[config.mk]
export PLATFORM = ihp-sg13g2
export DESIGN_NAME = banked_read_mux
export DESIGN_NICKNAME = d
export VERILOG_FILES = /design/src/rtl/banked_read_mux.sv
export SDC_FILE = /design/constraint.sdc
export NUM_CORES = 1
export LEC_CHECK = 0
export CAP_MARGIN = 20
export CORE_ASPECT_RATIO = 1.5
export CORE_MARGIN = 24
export CORE_UTILIZATION = 65
export DETAILED_ROUTE_END_ITERATION = 10
export DONT_BUFFER_PORTS = 1
export HOLD_SLACK_MARGIN = 0.02
export PLACE_DENSITY_LB_ADDON = 0.2
export SLEW_MARGIN = 10
export SYNTH_ARGS = -nofsm -noshare
export SYNTH_HDL_FRONTEND = slang
export SYNTH_SLANG_ARGS = --single-unit
[constraint.sdc]
create_clock -name clk -period 2.4 [get_ports clk]
set_clock_uncertainty 0.15 [all_clocks]
set_input_delay 0.48 -clock clk [delete_from_list [all_inputs] [get_ports clk]]
set_output_delay 0.48 -clock clk [all_outputs]
set_load 0.05 [all_outputs]
[src/rtl/banked_read_mux.sv]
// Banked register file with a registered read port; reads return one cycle after acceptance.
// A held response stalls new reads (OUT_rready low) until the consumer takes it.
module banked_read_mux #(
  parameter int WIDTH   = 32,
  parameter int DEPTH   = 4,
  parameter int BANKS   = 2,
  parameter int DEFAULT = 42,
  localparam int ENTRIES = BANKS * DEPTH,
  localparam int AW      = (ENTRIES > 1) ? $clog2(ENTRIES) : 1
) (
  input  logic             clk,
  input  logic             rst,
  input  logic             IN_wen,
  input  logic [AW-1:0]    IN_waddr,
  input  logic [WIDTH-1:0] IN_wdata,
  input  logic             IN_rvalid,
  input  logic [AW-1:0]    IN_raddr,
  output logic             OUT_rready,
  output logic             OUT_rvalid,
  output logic [WIDTH-1:0] OUT_rdata,
  input  logic             IN_ready
);

  // One extra address bit so DEPTH and ENTRIES are representable even when ENTRIES == 2**AW.
  localparam int AX = AW + 1;
  localparam logic [WIDTH-1:0] DEF_W   = WIDTH'(DEFAULT);
  localparam logic [AX-1:0]    DEPTH_X = AX'(DEPTH);
  localparam logic [AX-1:0]    ENT_X   = AX'(ENTRIES);

  logic [WIDTH-1:0] mem_q [ENTRIES];
  logic [WIDTH-1:0] mem_d [ENTRIES];
  logic             rvalid_q, rvalid_d;
  logic [WIDTH-1:0] rdata_q, rdata_d;

  logic [AX-1:0]    raddr_x, waddr_x, bank_sel, entry_sel;
  logic [WIDTH-1:0] bank_word [BANKS];
  logic [WIDTH-1:0] rd_word;
  logic             accept, wr_hit, bypass;

  assign raddr_x    = {1'b0, IN_raddr};
  assign waddr_x    = {1'b0, IN_waddr};
  assign bank_sel   = raddr_x / DEPTH_X;
  assign entry_sel  = raddr_x % DEPTH_X;
  assign wr_hit     = IN_wen && (waddr_x < ENT_X);
  assign bypass     = wr_hit && (IN_waddr == IN_raddr);
  assign OUT_rready = !rvalid_q || IN_ready;
  assign accept     = IN_rvalid && OUT_rready;
  assign OUT_rvalid = rvalid_q;
  assign OUT_rdata  = rdata_q;

  always_comb begin
    for (int b = 0; b < BANKS; b++) begin
      bank_word[b] = DEF_W;
      for (int e = 0; e < DEPTH; e++) begin
        if (entry_sel == AX'(e)) bank_word[b] = mem_q[b*DEPTH + e];
      end
    end
  end

  // Out-of-range addresses decode to a bank index >= BANKS and fall through to DEFAULT.
  always_comb begin
    rd_word = DEF_W;
    for (int b = 0; b < BANKS; b++) begin
      if (bank_sel == AX'(b)) rd_word = bank_word[b];
    end
  end

  always_comb begin
    mem_d = mem_q;
    for (int i = 0; i < ENTRIES; i++) begin
      if (wr_hit && (waddr_x == AX'(i))) mem_d[i] = IN_wdata;
    end
    rvalid_d = accept || (rvalid_q && !IN_ready);
    rdata_d  = rdata_q;
    if (accept) rdata_d = bypass ? IN_wdata : rd_word;
  end

  always_ff @(posedge clk) begin
    if (rst) begin
      for (int i = 0; i < ENTRIES; i++) mem_q[i] <= DEF_W;
      rvalid_q <= 1'b0;
      rdata_q  <= DEF_W;
    end else begin
      mem_q    <= mem_d;
      rvalid_q <= rvalid_d;
      rdata_q  <= rdata_d;
    end
  end

endmodule

==> results of run 1 <==
worst max path at each step:
| stage | end | cells past startpoint |
|---|---|---|
| after floorplan | OUT_rdata[10]$_SDFFE_PP0P_ | 6 |
| after global placement | OUT_rdata[18]$_SDFFE_PP0P_ | 7 |
| after detailed placement | OUT_rdata[23]$_SDFFE_PP0P_ | 7 |
| after CTS | OUT_rdata[1]$_SDFFE_PP1P_ | 6 |
| after global routing | OUT_rdata[1]$_SDFFE_PP1P_ | 6 |
| final | OUT_rdata[1]$_SDFFE_PP1P_ | 6 |
kinds of logic (layout without fill, tap and decap cells):
| kind of cell | Yosys count | in the layout |
|---|---|---|
| DFF | 289 | 289 |
| AOI/OAI and AO/OA | 482 | 482 |
| muxes | 5 | 5 |
| other | 1 | 289 |
| buffers and inverters | 184 | 179 |
| xor gates and xnor gates | 3 | 3 |
| and+or+nand+nor | 732 | 732 |
stage by stage:
stage                     cell area [µm²]  hold slack, ns  cells  worst slack (ns)
final                               29870         0.09526   1979            0.5153
after global placement              27800          0.1331   1928            0.4314
after CTS                           29870          0.1039   1979            0.5166
after global routing                29870         0.09720   1979            0.4314
after detailed placement            27800          0.1380   1928            0.4253
after floorplan                     28700          0.1256   1984            0.8225
area by class of cell:
class | count | area, µm²
Clock buffer | 50 | 2072
Sequential cell | 289 | 14160
Clock inverter | 1 | 5.443
Inverter | 3 | 18.14
Fill cell | 1793 | 10070
Tie cell | 289 | 2097
Timing Repair Buffer | 125 | 954.4
Multi-Input combinational cell | 1222 | 10570
routing by layer:
layer	GRT usage (%)	share of wire (%)	vias up
Metal1	-	-	6205
Metal2	30.44	52	5749
Metal3	16.51	41	547
Metal4	0.5723	7.2	4
Metal5	0	0.020	-
where the power goes:
group / internal, W / switching, W
clock: 0.00275 / 0.00141
sequential: 0.00664 / 0.000128
combinational: 0.000138 / 0.000277
total: 0.00953 / 0.00182
state kept, by name (all words and copies together), names as in the netlist:
register,cells
OUT_rvalid,1
mem_q,256
OUT_rdata,32
Yosys cell counts, types with 2 or more instances:
library cell  number  area share [%]
nor3_1             3            0.10
mux2_1             3            0.20
buf_8              9            0.80
nor2_2             6            0.25
a21oi_1          350              12
nand3_1           27            0.92
o21ai_1           45             1.5
and2_1             3            0.10
nor2_1            35            0.95
a22oi_1           31             1.3
mux4_1             2            0.29
a221oi_1          56             3.1
inv_1              2           0.041
nand2b_1           8            0.27
or2_1              6            0.20
buf_1             75             2.0
buf_4              7            0.38
nand4_1            3            0.12
buf_2             85             2.9
xnor2_1            3            0.16
dfrbpq_1         289              53
nand2_1          519              14
nor2b_1          120             4.1
buf_16             5            0.85
==> impl_metrics.json, run 1 <==
{
  "status": "finished clean",
  "report.power.total_w": 0.01135,
  "max_clock_freq_ghz": 0.5306,
  "die-width_um": 213.2,
  "cp.arrival_ns": 1.90,
  "holdPathEnd": "mem_q[206]$_SDFFE_PP0P_",
  "globalplace.congestion": 0.4996,
  "dr.pass1.iters": 5,
  "crit_path_max_incr_delay_ns": 0.44,
  "wl_per_cell_um": 27.82,
  "synth_compound_area_share_pct": 17.79,
  "drv_fanout": 0,
  "synth_comb_area_leader": "simple AND/OR/NAND/NOR gates",
  "rsz0062_at_grt": "false",
  "post-dp-hpwl_um": 38410,
  "syn-cell-area_um2": 26610,
  "fin_crit_ns": 1.885,
  "gr-total-overflow": 0,
  "wl_metal2_um": 28580,
  "synth_cell_types": 28,
  "clk_latency_ns": 0.31,
  "drv_cap": 0,
  "via_per_inst": 6.319,
  "detail-route-antenna-nets": 0,
  "routed_wl_um": 55050,
  "drc_errors": 0,
  "clock-sinks": 289,
  "hold_depth": 1,
  "layout_common_cells": "nand2_1, a21oi_1, dfrbpq_1, tiehi, nor2b_1",
  "antenna_found_initial": 0,
  "crit_start": "OUT_rvalid$_SDFF_PP0_",
  "antenna_cells": 0,
  "grt_pass1_wl_um": 85160,
  "nets": 2019,
  "ys.flop_type": "dfrbpq_1",
  "path_buf_inv": 1,
  "leakagePower_nw": 772.3,
  "start_util_pct": 66.61,
  "numPortBuffers": 0,
  "yosys.area_share.xor_xnor_pct": 0.1637,
  "drive_above_1_share_pct": 3.891,
  "cts_hold_buffers": 0,
  "final_common_cell": "nand2_1",
  "worst-slew-pin-transition_ns": 0.6940,
  "hold_class": "input port to flop",
  "r2r_end": "OUT_rdata[1]$_SDFFE_PP1P_",
  "path_clk_slew_ns": 0.03,
  "endpoint_kind": "flop",
  "cts_tree": "built",
  "track_usage_pct": 11.51,
  "synth-simple-area-share_pct": 21.28,
  "cts_resized": 0,
  "syn2layout_area_growth_pct": 12.27,
  "drt_iter0_drc": 1065,
  "required_ns": 2.42,
  "grt_pass1_vias": 11830,
  "htree_num_levels": 3,
  "hp-start": "rst",
  "ys_seq_area_share_pct": 53.21,
  "tap_cells": 0,
  "hold_viol": 0,
  "cts-buffers-inserted": 46,
  "utilization_pct": 74.79,
  "slew_violations": 0,
  "cts_setup_buffers": 0,
  "pwr_density_cell_nw_per_um2": 379.8,
  "wl_metal4_um": 3940,
  "grt_max_degree": 242,
  "critical_path_class": "flop to flop",
  "cp-start-kind": "flop",
  "ios": 77,
  "setup_viol": 0,
  "fp-row-count": 64,
  "core-area_um2": 39950,
  "fin_setup_tns_ns": 0,
  "layout_worst_path_cycle_share_pct": 78.53,
  "yosysWarningCount": 1,
  "relSlewSlack_pct": 72.32,
  "vias": 12510,
  "wl_metal3_um": 22520,
  "synth_seq_cells": 289,
  "cts_max_path_buffers": 3,
  "synthCells": 1696,
  "crit_chain": "nand2b_1, nand2_1, buf_1, nor3_1, o21ai_1, nand4_1",
  "r2r_slack_ns": 0.52,
  "critPathTopFamily": "simple AND/OR/NAND/NOR gates",
  "cp_max_fo": 8,
  "r2r-start": "OUT_rvalid$_SDFF_PP0_",
  "die_y_um": 295.8,
  "root_buffer": "buf_8",
  "ff2ff_path_depth": 6,
  "die_area_um2": 63060,
  "syn_area_per_cell_um2": 15.69,
  "irDropWorstVdd_mv": 10.39,
  "synth_mux_area_share_pct": 0.4910,
  "cpMaxStageDelayCell": "nand2b_1"
}
(Power assumes the default switching activity.)
==> inputs of run 2 (changes only) <==
--- a/config.mk
+++ b/config.mk
@@ -8,7 +8,7 @@
 export CAP_MARGIN = 20
 export CORE_ASPECT_RATIO = 1.5
 export CORE_MARGIN = 24
-export CORE_UTILIZATION = 65
+export CORE_UTILIZATION = 62
 export DETAILED_ROUTE_END_ITERATION = 10
 export DONT_BUFFER_PORTS = 1
 export HOLD_SLACK_MARGIN = 0.02
==> constraint.sdc (replaced) <==
create_clock -name clk -period 1.8 [get_ports clk]
set_clock_uncertainty 0.15 [all_clocks]
set_input_delay 0.36 -clock clk [delete_from_list [all_inputs] [get_ports clk]]
set_output_delay 0.36 -clock clk [all_outputs]
set_load 0.05 [all_outputs]
==> impl_metrics.json, run 2 (synthesis results as in run 1) <==
{
  "drv_cap": 0,
  "violations": "fanout limit",
  "dr.pass1.iters": 5,
  "fin_ws_ns": 0.4440,
  "setup_viol": 0,
  "tap_cells": 0,
  "detail-route-antenna-nets": 0,
  "ff2ff_path_depth": 5,
  "routed_wl_um": 58570,
  "cp_max_fo": 241,
  "critical_path_class": "input port to flop",
  "clk_latency_ns": 0.31,
  "nets": 2078,
  "crit_chain": "xnor2_1, and4_2, buf_8, buf_2, buf_1, a221oi_1, a221oi_1, nor2_1",
  "leakagePower_nw": 866.0,
  "cpMaxStageDelayCell": "and4_2",
  "dp_worst_setup_slack_ns": 0.02353,
  "hold_depth": 1,
  "hold_class": "input port to flop",
  "grt_pass1_wl_um": 89160,
  "antenna_found_initial": 1,
  "syn2layout_area_growth_pct": 16.50,
  "cpMostUsedCell": "a221oi_1",
  "htree_num_levels": 3,
  "hold_viol": 0,
  "fin_crit_ns": 1.356,
  "gr-total-overflow": 0,
  "required_ns": 1.83,
  "core-area_um2": 42150,
  "pwr_density_cell_nw_per_um2": 493.7,
  "path_clk_slew_ns": 0.02,
  "irDropWorstVdd_mv": 9.274,
  "die_area_um2": 65520,
  "critPathTopFamily": "buffers and inverters",
  "grt_pass1_vias": 12080,
  "drt_iter0_drc": 1064,
  "r2r_slack_ns": 0.57,
  "drc_errors": 0,
  "vias": 12870,
  "drv_fanout": 1,
  "cts-buffers-inserted": 46,
  "track_usage_pct": 11.77,
  "post-dp-hpwl_um": 38890,
  "layout_worst_path_cycle_share_pct": 75.33,
  "cts_tree": "built",
  "endpoint_kind": "flop",
  "numPortBuffers": 0,
  "relSlewSlack_pct": 84.42,
  "regMostFlops": "mem_q",
  "die-width_um": 217.1,
  "rsz0062_at_grt": "false",
  "ios": 77,
  "grt_max_degree": 242,
  "status": "complete, but fails checks",
  "cp-start-kind": "input port",
  "slew_violations": 0,
  "worst-path-stages": 8,
  "fp-row-count": 66,
  "max_clock_freq_ghz": 0.7375,
  "fin_setup_tns_ns": 0,
  "antenna_cells": 0,
  "via_per_inst": 6.316,
  "cts_max_path_buffers": 3,
  "drive_above_1_share_pct": 5.005,
  "clock-sinks": 289,
  "root_buffer": "buf_8",
  "wl_per_cell_um": 28.74,
  "globalplace.congestion": 0.5036,
  "start_util_pct": 63.12,
  "worst-slew-pin-transition_ns": 0.3907,
  "die_y_um": 301.7,
  "crit_path_max_incr_delay_ns": 0.24,
  "report.power.total_w": 0.01530,
  "cts_resized": 0,
  "largest_reg_flops": 256,
  "holdWs_ns": 0.01149,
  "layout_common_cells": "nand2_1, a21oi_1, dfrbpq_1, tiehi, nor2b_1",
  "cp.arrival_ns": 1.39,
  "utilization_pct": 73.54,
  "path_buf_inv": 3,
  "final_common_cell": "nand2_1"
}
run 2: where the power goes:
part / total (W) / switching, W / internal (W)
registers: 0.00902 / 0.000167 / 0.00885
clock network: 0.00558 / 0.00191 / 0.00366
logic: 0.000709 / 0.000446 / 0.000262
total: 0.0153 / 0.00252 / 0.0128
run 2: through the flow:
stage                     std cells  cell area (µm²)
final                          2038            31000
after global routing           2038            31000
after CTS                      2033            30920
after detailed placement       1941            28170
after global placement         1940            28160
after floorplan                1984            28700
run 2: cell type report:
type                       instances  area (µm²)
sequential                       289       14160
fill                            1913       11150
multi-input combinational       1222       10570
tie                              289        2097
timing repair buffer             184        2077
clock buffer                      50        2072
inverter                           3       18.14
clock inverter                     1       5.443
run 2: worst paths after layout:
| kind | startpoint | end |
|---|---|---|
| worst max-delay path | IN_raddr[1] | OUT_rdata[12]$_SDFFE_PP0P_ |
| worst min-delay path | rst | mem_q[144]$_SDFFE_PP0P_ |
| worst max register to register | OUT_rvalid$_SDFF_PP0_ | OUT_rdata[21]$_SDFFE_PP0P_ |
| worst min register to register | mem_q[73]$_SDFFE_PP0P_ | mem_q[73]$_SDFFE_PP0P_ |
run 2: per-layer routing:
layer	up-vias	GRT usage (%)	wire, µm
Metal1	6312	-	-
Metal2	6006	31.59	30630
Metal3	550	16.96	24320
Metal4	4	0.2979	3548
Metal5	-	0	69
run 2: timing repair:
item / CTS / global route
setup buffers: 0 / 0
endpoints found under the hold margin: 238 / 12
hold buffers: 41 / 5
==> inputs of run 3 (changes only) <==
--- a/config.mk
+++ b/config.mk
@@ -5,6 +5,7 @@
 export SDC_FILE = /design/constraint.sdc
 export NUM_CORES = 1
 export LEC_CHECK = 0
+export ABC_AREA = 1
 export CAP_MARGIN = 20
 export CORE_ASPECT_RATIO = 1.5
 export CORE_MARGIN = 24
==> constraint.sdc (replaced) <==
create_clock -name clk -period 1.34 [get_ports clk]
set_clock_uncertainty 0.15 [all_clocks]
set_input_delay 0.268 -clock clk [delete_from_list [all_inputs] [get_ports clk]]
set_output_delay 0.268 -clock clk [all_outputs]
set_load 0.05 [all_outputs]
==> impl_metrics.json, run 3 <==
{
  "status": "finished clean",
  "endpoint_kind": "flop",
  "detail-route-antenna-nets": 0,
  "cp.arrival_ns": 1.30,
  "clock-sinks": 289,
  "drive_above_1_share_pct": 9.786,
  "synth_mux_area_share_pct": 0,
  "grt_max_degree": 28,
  "hp-start": "IN_wdata[9]",
  "multiInputGateArea_um2": 8970,
  "vias": 13160,
  "slew_violations": 0,
  "syn_area_per_cell_um2": 15.94,
  "final_common_cell": "a21oi_1",
  "drv_fanout": 0,
  "synth-simple-area-share_pct": 9.982,
  "path_clk_slew_ns": 0.03,
  "start_util_pct": 63.17,
  "synth_cell_types": 26,
  "routed_wl_um": 58060,
  "fillCellCount": 1690,
  "fin_ws_ns": 0.05897,
  "r2r_slack_ns": 0.07,
  "drc_errors": 0,
  "r2r_end": "OUT_rdata[1]$_SDFFE_PP1P_",
  "largest_reg_flops": 256,
  "track_usage_pct": 12.04,
  "synthCells": 1617,
  "max_clock_freq_ghz": 0.7806,
  "synth_top_area_share_pct": 54.93,
  "synth_seq_cells": 289,
  "ys_top_cells_by_count": "a21oi_1, o21ai_1, dfrbpq_1",
  "cts_tree": "built",
  "cts-buffers-inserted": 46,
  "yosysWarningCount": 1,
  "fin_crit_ns": 1.281,
  "core-area_um2": 40810,
  "layout_worst_path_cycle_share_pct": 95.60,
  "dr.pass1.iters": 5,
  "seqCellArea_um2": 14160,
  "ys.flop_type": "dfrbpq_1",
  "hold_class": "input port to flop",
  "holdWs_ns": 0.04763,
  "rsz0062_at_grt": "false",
  "grt_pass1_vias": 12750,
  "clk_latency_ns": 0.31,
  "nets": 2145,
  "die-width_um": 214.5,
  "drv_cap": 0,
  "required_ns": 1.36,
  "r2r-start": "OUT_rvalid$_SDFF_PP0_",
  "layout_common_cells": "a21oi_1, o21ai_1, tiehi",
  "wl_per_cell_um": 27.58,
  "setup_viol": 0,
  "cp_max_fo": 13,
  "synth_comb_area_leader": "compound AO/OA/AOI/OAI gates",
  "syn-cell-area_um2": 25780,
  "antenna_found_initial": 0,
  "die_y_um": 297.7,
  "htree_num_levels": 3,
  "leakagePower_nw": 781.2,
  "via_per_inst": 6.249,
  "cts_max_path_buffers": 3,
  "dp_worst_setup_slack_ns": -0.1805,
  "worst-slew-pin-transition_ns": 0.2776,
  "irDropWorstVdd_mv": 12.09,
  "syn2layout_area_growth_pct": 24.28,
  "drt_iter0_drc": 1033,
  "pwr_density_cell_nw_per_um2": 658.4,
  "root_buffer": "buf_8",
  "ff2ff_path_depth": 6,
  "synth.largest_area_cell": "dfrbpq_1",
  "holdPathEnd": "mem_q[169]$_SDFFE_PP0P_",
  "post-dp-hpwl_um": 42690,
  "cp-start-kind": "input port",
  "numPortBuffers": 0,
  "report.power.total_w": 0.02109,
  "utilization_pct": 78.50,
  "hold_viol": 0,
  "grt_pass1_wl_um": 90200,
  "die_area_um2": 63860,
  "ys_seq_area_share_pct": 54.93,
  "critical_path_class": "input port to flop",
  "ios": 77,
  "tap_cells": 0,
  "synthMostInstantiatedCell": "a21oi_1",
  "synth_compound_area_share_pct": 24.67,
  "relSlewSlack_pct": 88.93,
  "globalplace.congestion": 0.4674,
  "regMostFlops": "mem_q",
  "hold_depth": 2,
  "yosys-top-cells-area": "dfrbpq_1, a21oi_1, o21ai_1",
  "antenna_cells": 0,
  "gr-total-overflow": 0,
  "fp-row-count": 65,
  "yosys.area_share.xor_xnor_pct": 0.1126
}
-- run 3: cell types whose count changed after synthesis, moves of 34 or more --
cell | before | now
a221oi_1 | 56 | 0
nor2_1 | 35 | 86
o21ai_1 | 45 | 291
inv_1 | 2 | 147
nand2_1 | 519 | 128
nand3_1 | 27 | 71
buf_1 | 75 | 41
nor2b_1 | 120 | 6
-- run 3: worst max-delay path, cell delays in order --
cell and delay, ns:
dlygate4sd3_1 0.35, buf_1 0.17, buf_2 0.18, buf_1 0.20, a21oi_1 0.08, o21ai_1 0.06
-- run 3: where the power goes --
part / internal, W / switching [W]
registers: 0.0120 / 0.000242
logic: 0.000502 / 0.000833
clock network: 0.00492 / 0.00259
total: 0.0174 / 0.00366
-- run 3: how the worst max path moves through the flow --
stage,start,endpoint,slack (ns),cells after the start
2_1_floorplan,IN_ready,OUT_rdata[5]$_SDFFE_PP1P_,0.02,8
3_3_place_gp,IN_raddr[0],OUT_rdata[15]$_SDFFE_PP0P_,-0.06,8
3_5_place_dp,IN_wen,mem_q[62]$_SDFFE_PP0P_,-0.18,9
4_1_cts,IN_wen,mem_q[97]$_SDFFE_PP1P_,0.02,10
5_1_grt,IN_wen,mem_q[97]$_SDFFE_PP1P_,0.01,10
6_report,rst,mem_q[163]$_SDFFE_PP1P_,0.06,6
-- run 3: layer usage --
layer   GRT usage, %  wire length [µm]  up-vias  share of wire, %
Metal5             0                64        -              0.11
Metal1             -                 -     6416                 -
Metal4        0.7026              4187        8               7.2
Metal3         16.93             22960      588                40
Metal2         32.10             30850     6143                53
-- run 3: area by class of cell --
type                    instances  area share (%)
tie cells                     289           6.548
repair buffers                298           11.81
clock buffers                  50           6.468
inverters                     162           2.951
clock inverters                 1         0.01699
multi-input cells            1016           28.00
flip-flops and latches        289           44.20
-- run 3: repair_timing --
| item | CTS | global route |
|---|---|---|
| gates resized for setup | 0 | 6 |
| setup endpoints to repair | 0 | 15 |
| hold endpoints to repair | 207 | 0 |
| hold buffers | 45 | 0 |
| setup buffers | 0 | 0 |
-- run 3: stage by stage --
step | instance area (µm²) | std cells | setup TNS [ns]
2_1_floorplan | 27870 | 1905 | 0
3_3_place_gp | 29130 | 2000 | -0.3783
3_5_place_dp | 29150 | 2002 | -1.849
4_1_cts | 31960 | 2098 | 0
5_1_grt | 32030 | 2105 | 0
6_report | 32030 | 2105 | 0
-- run 3: logic make-up (layout without fill, tap and decap cells) --
family / after synthesis / count (layout)
xor+xnor: 2 / 2
simple gates: 322 / 322
buf+inv: 311 / 511
compound gates: 692 / 692
other cells: 1 / 289
flops: 289 / 289
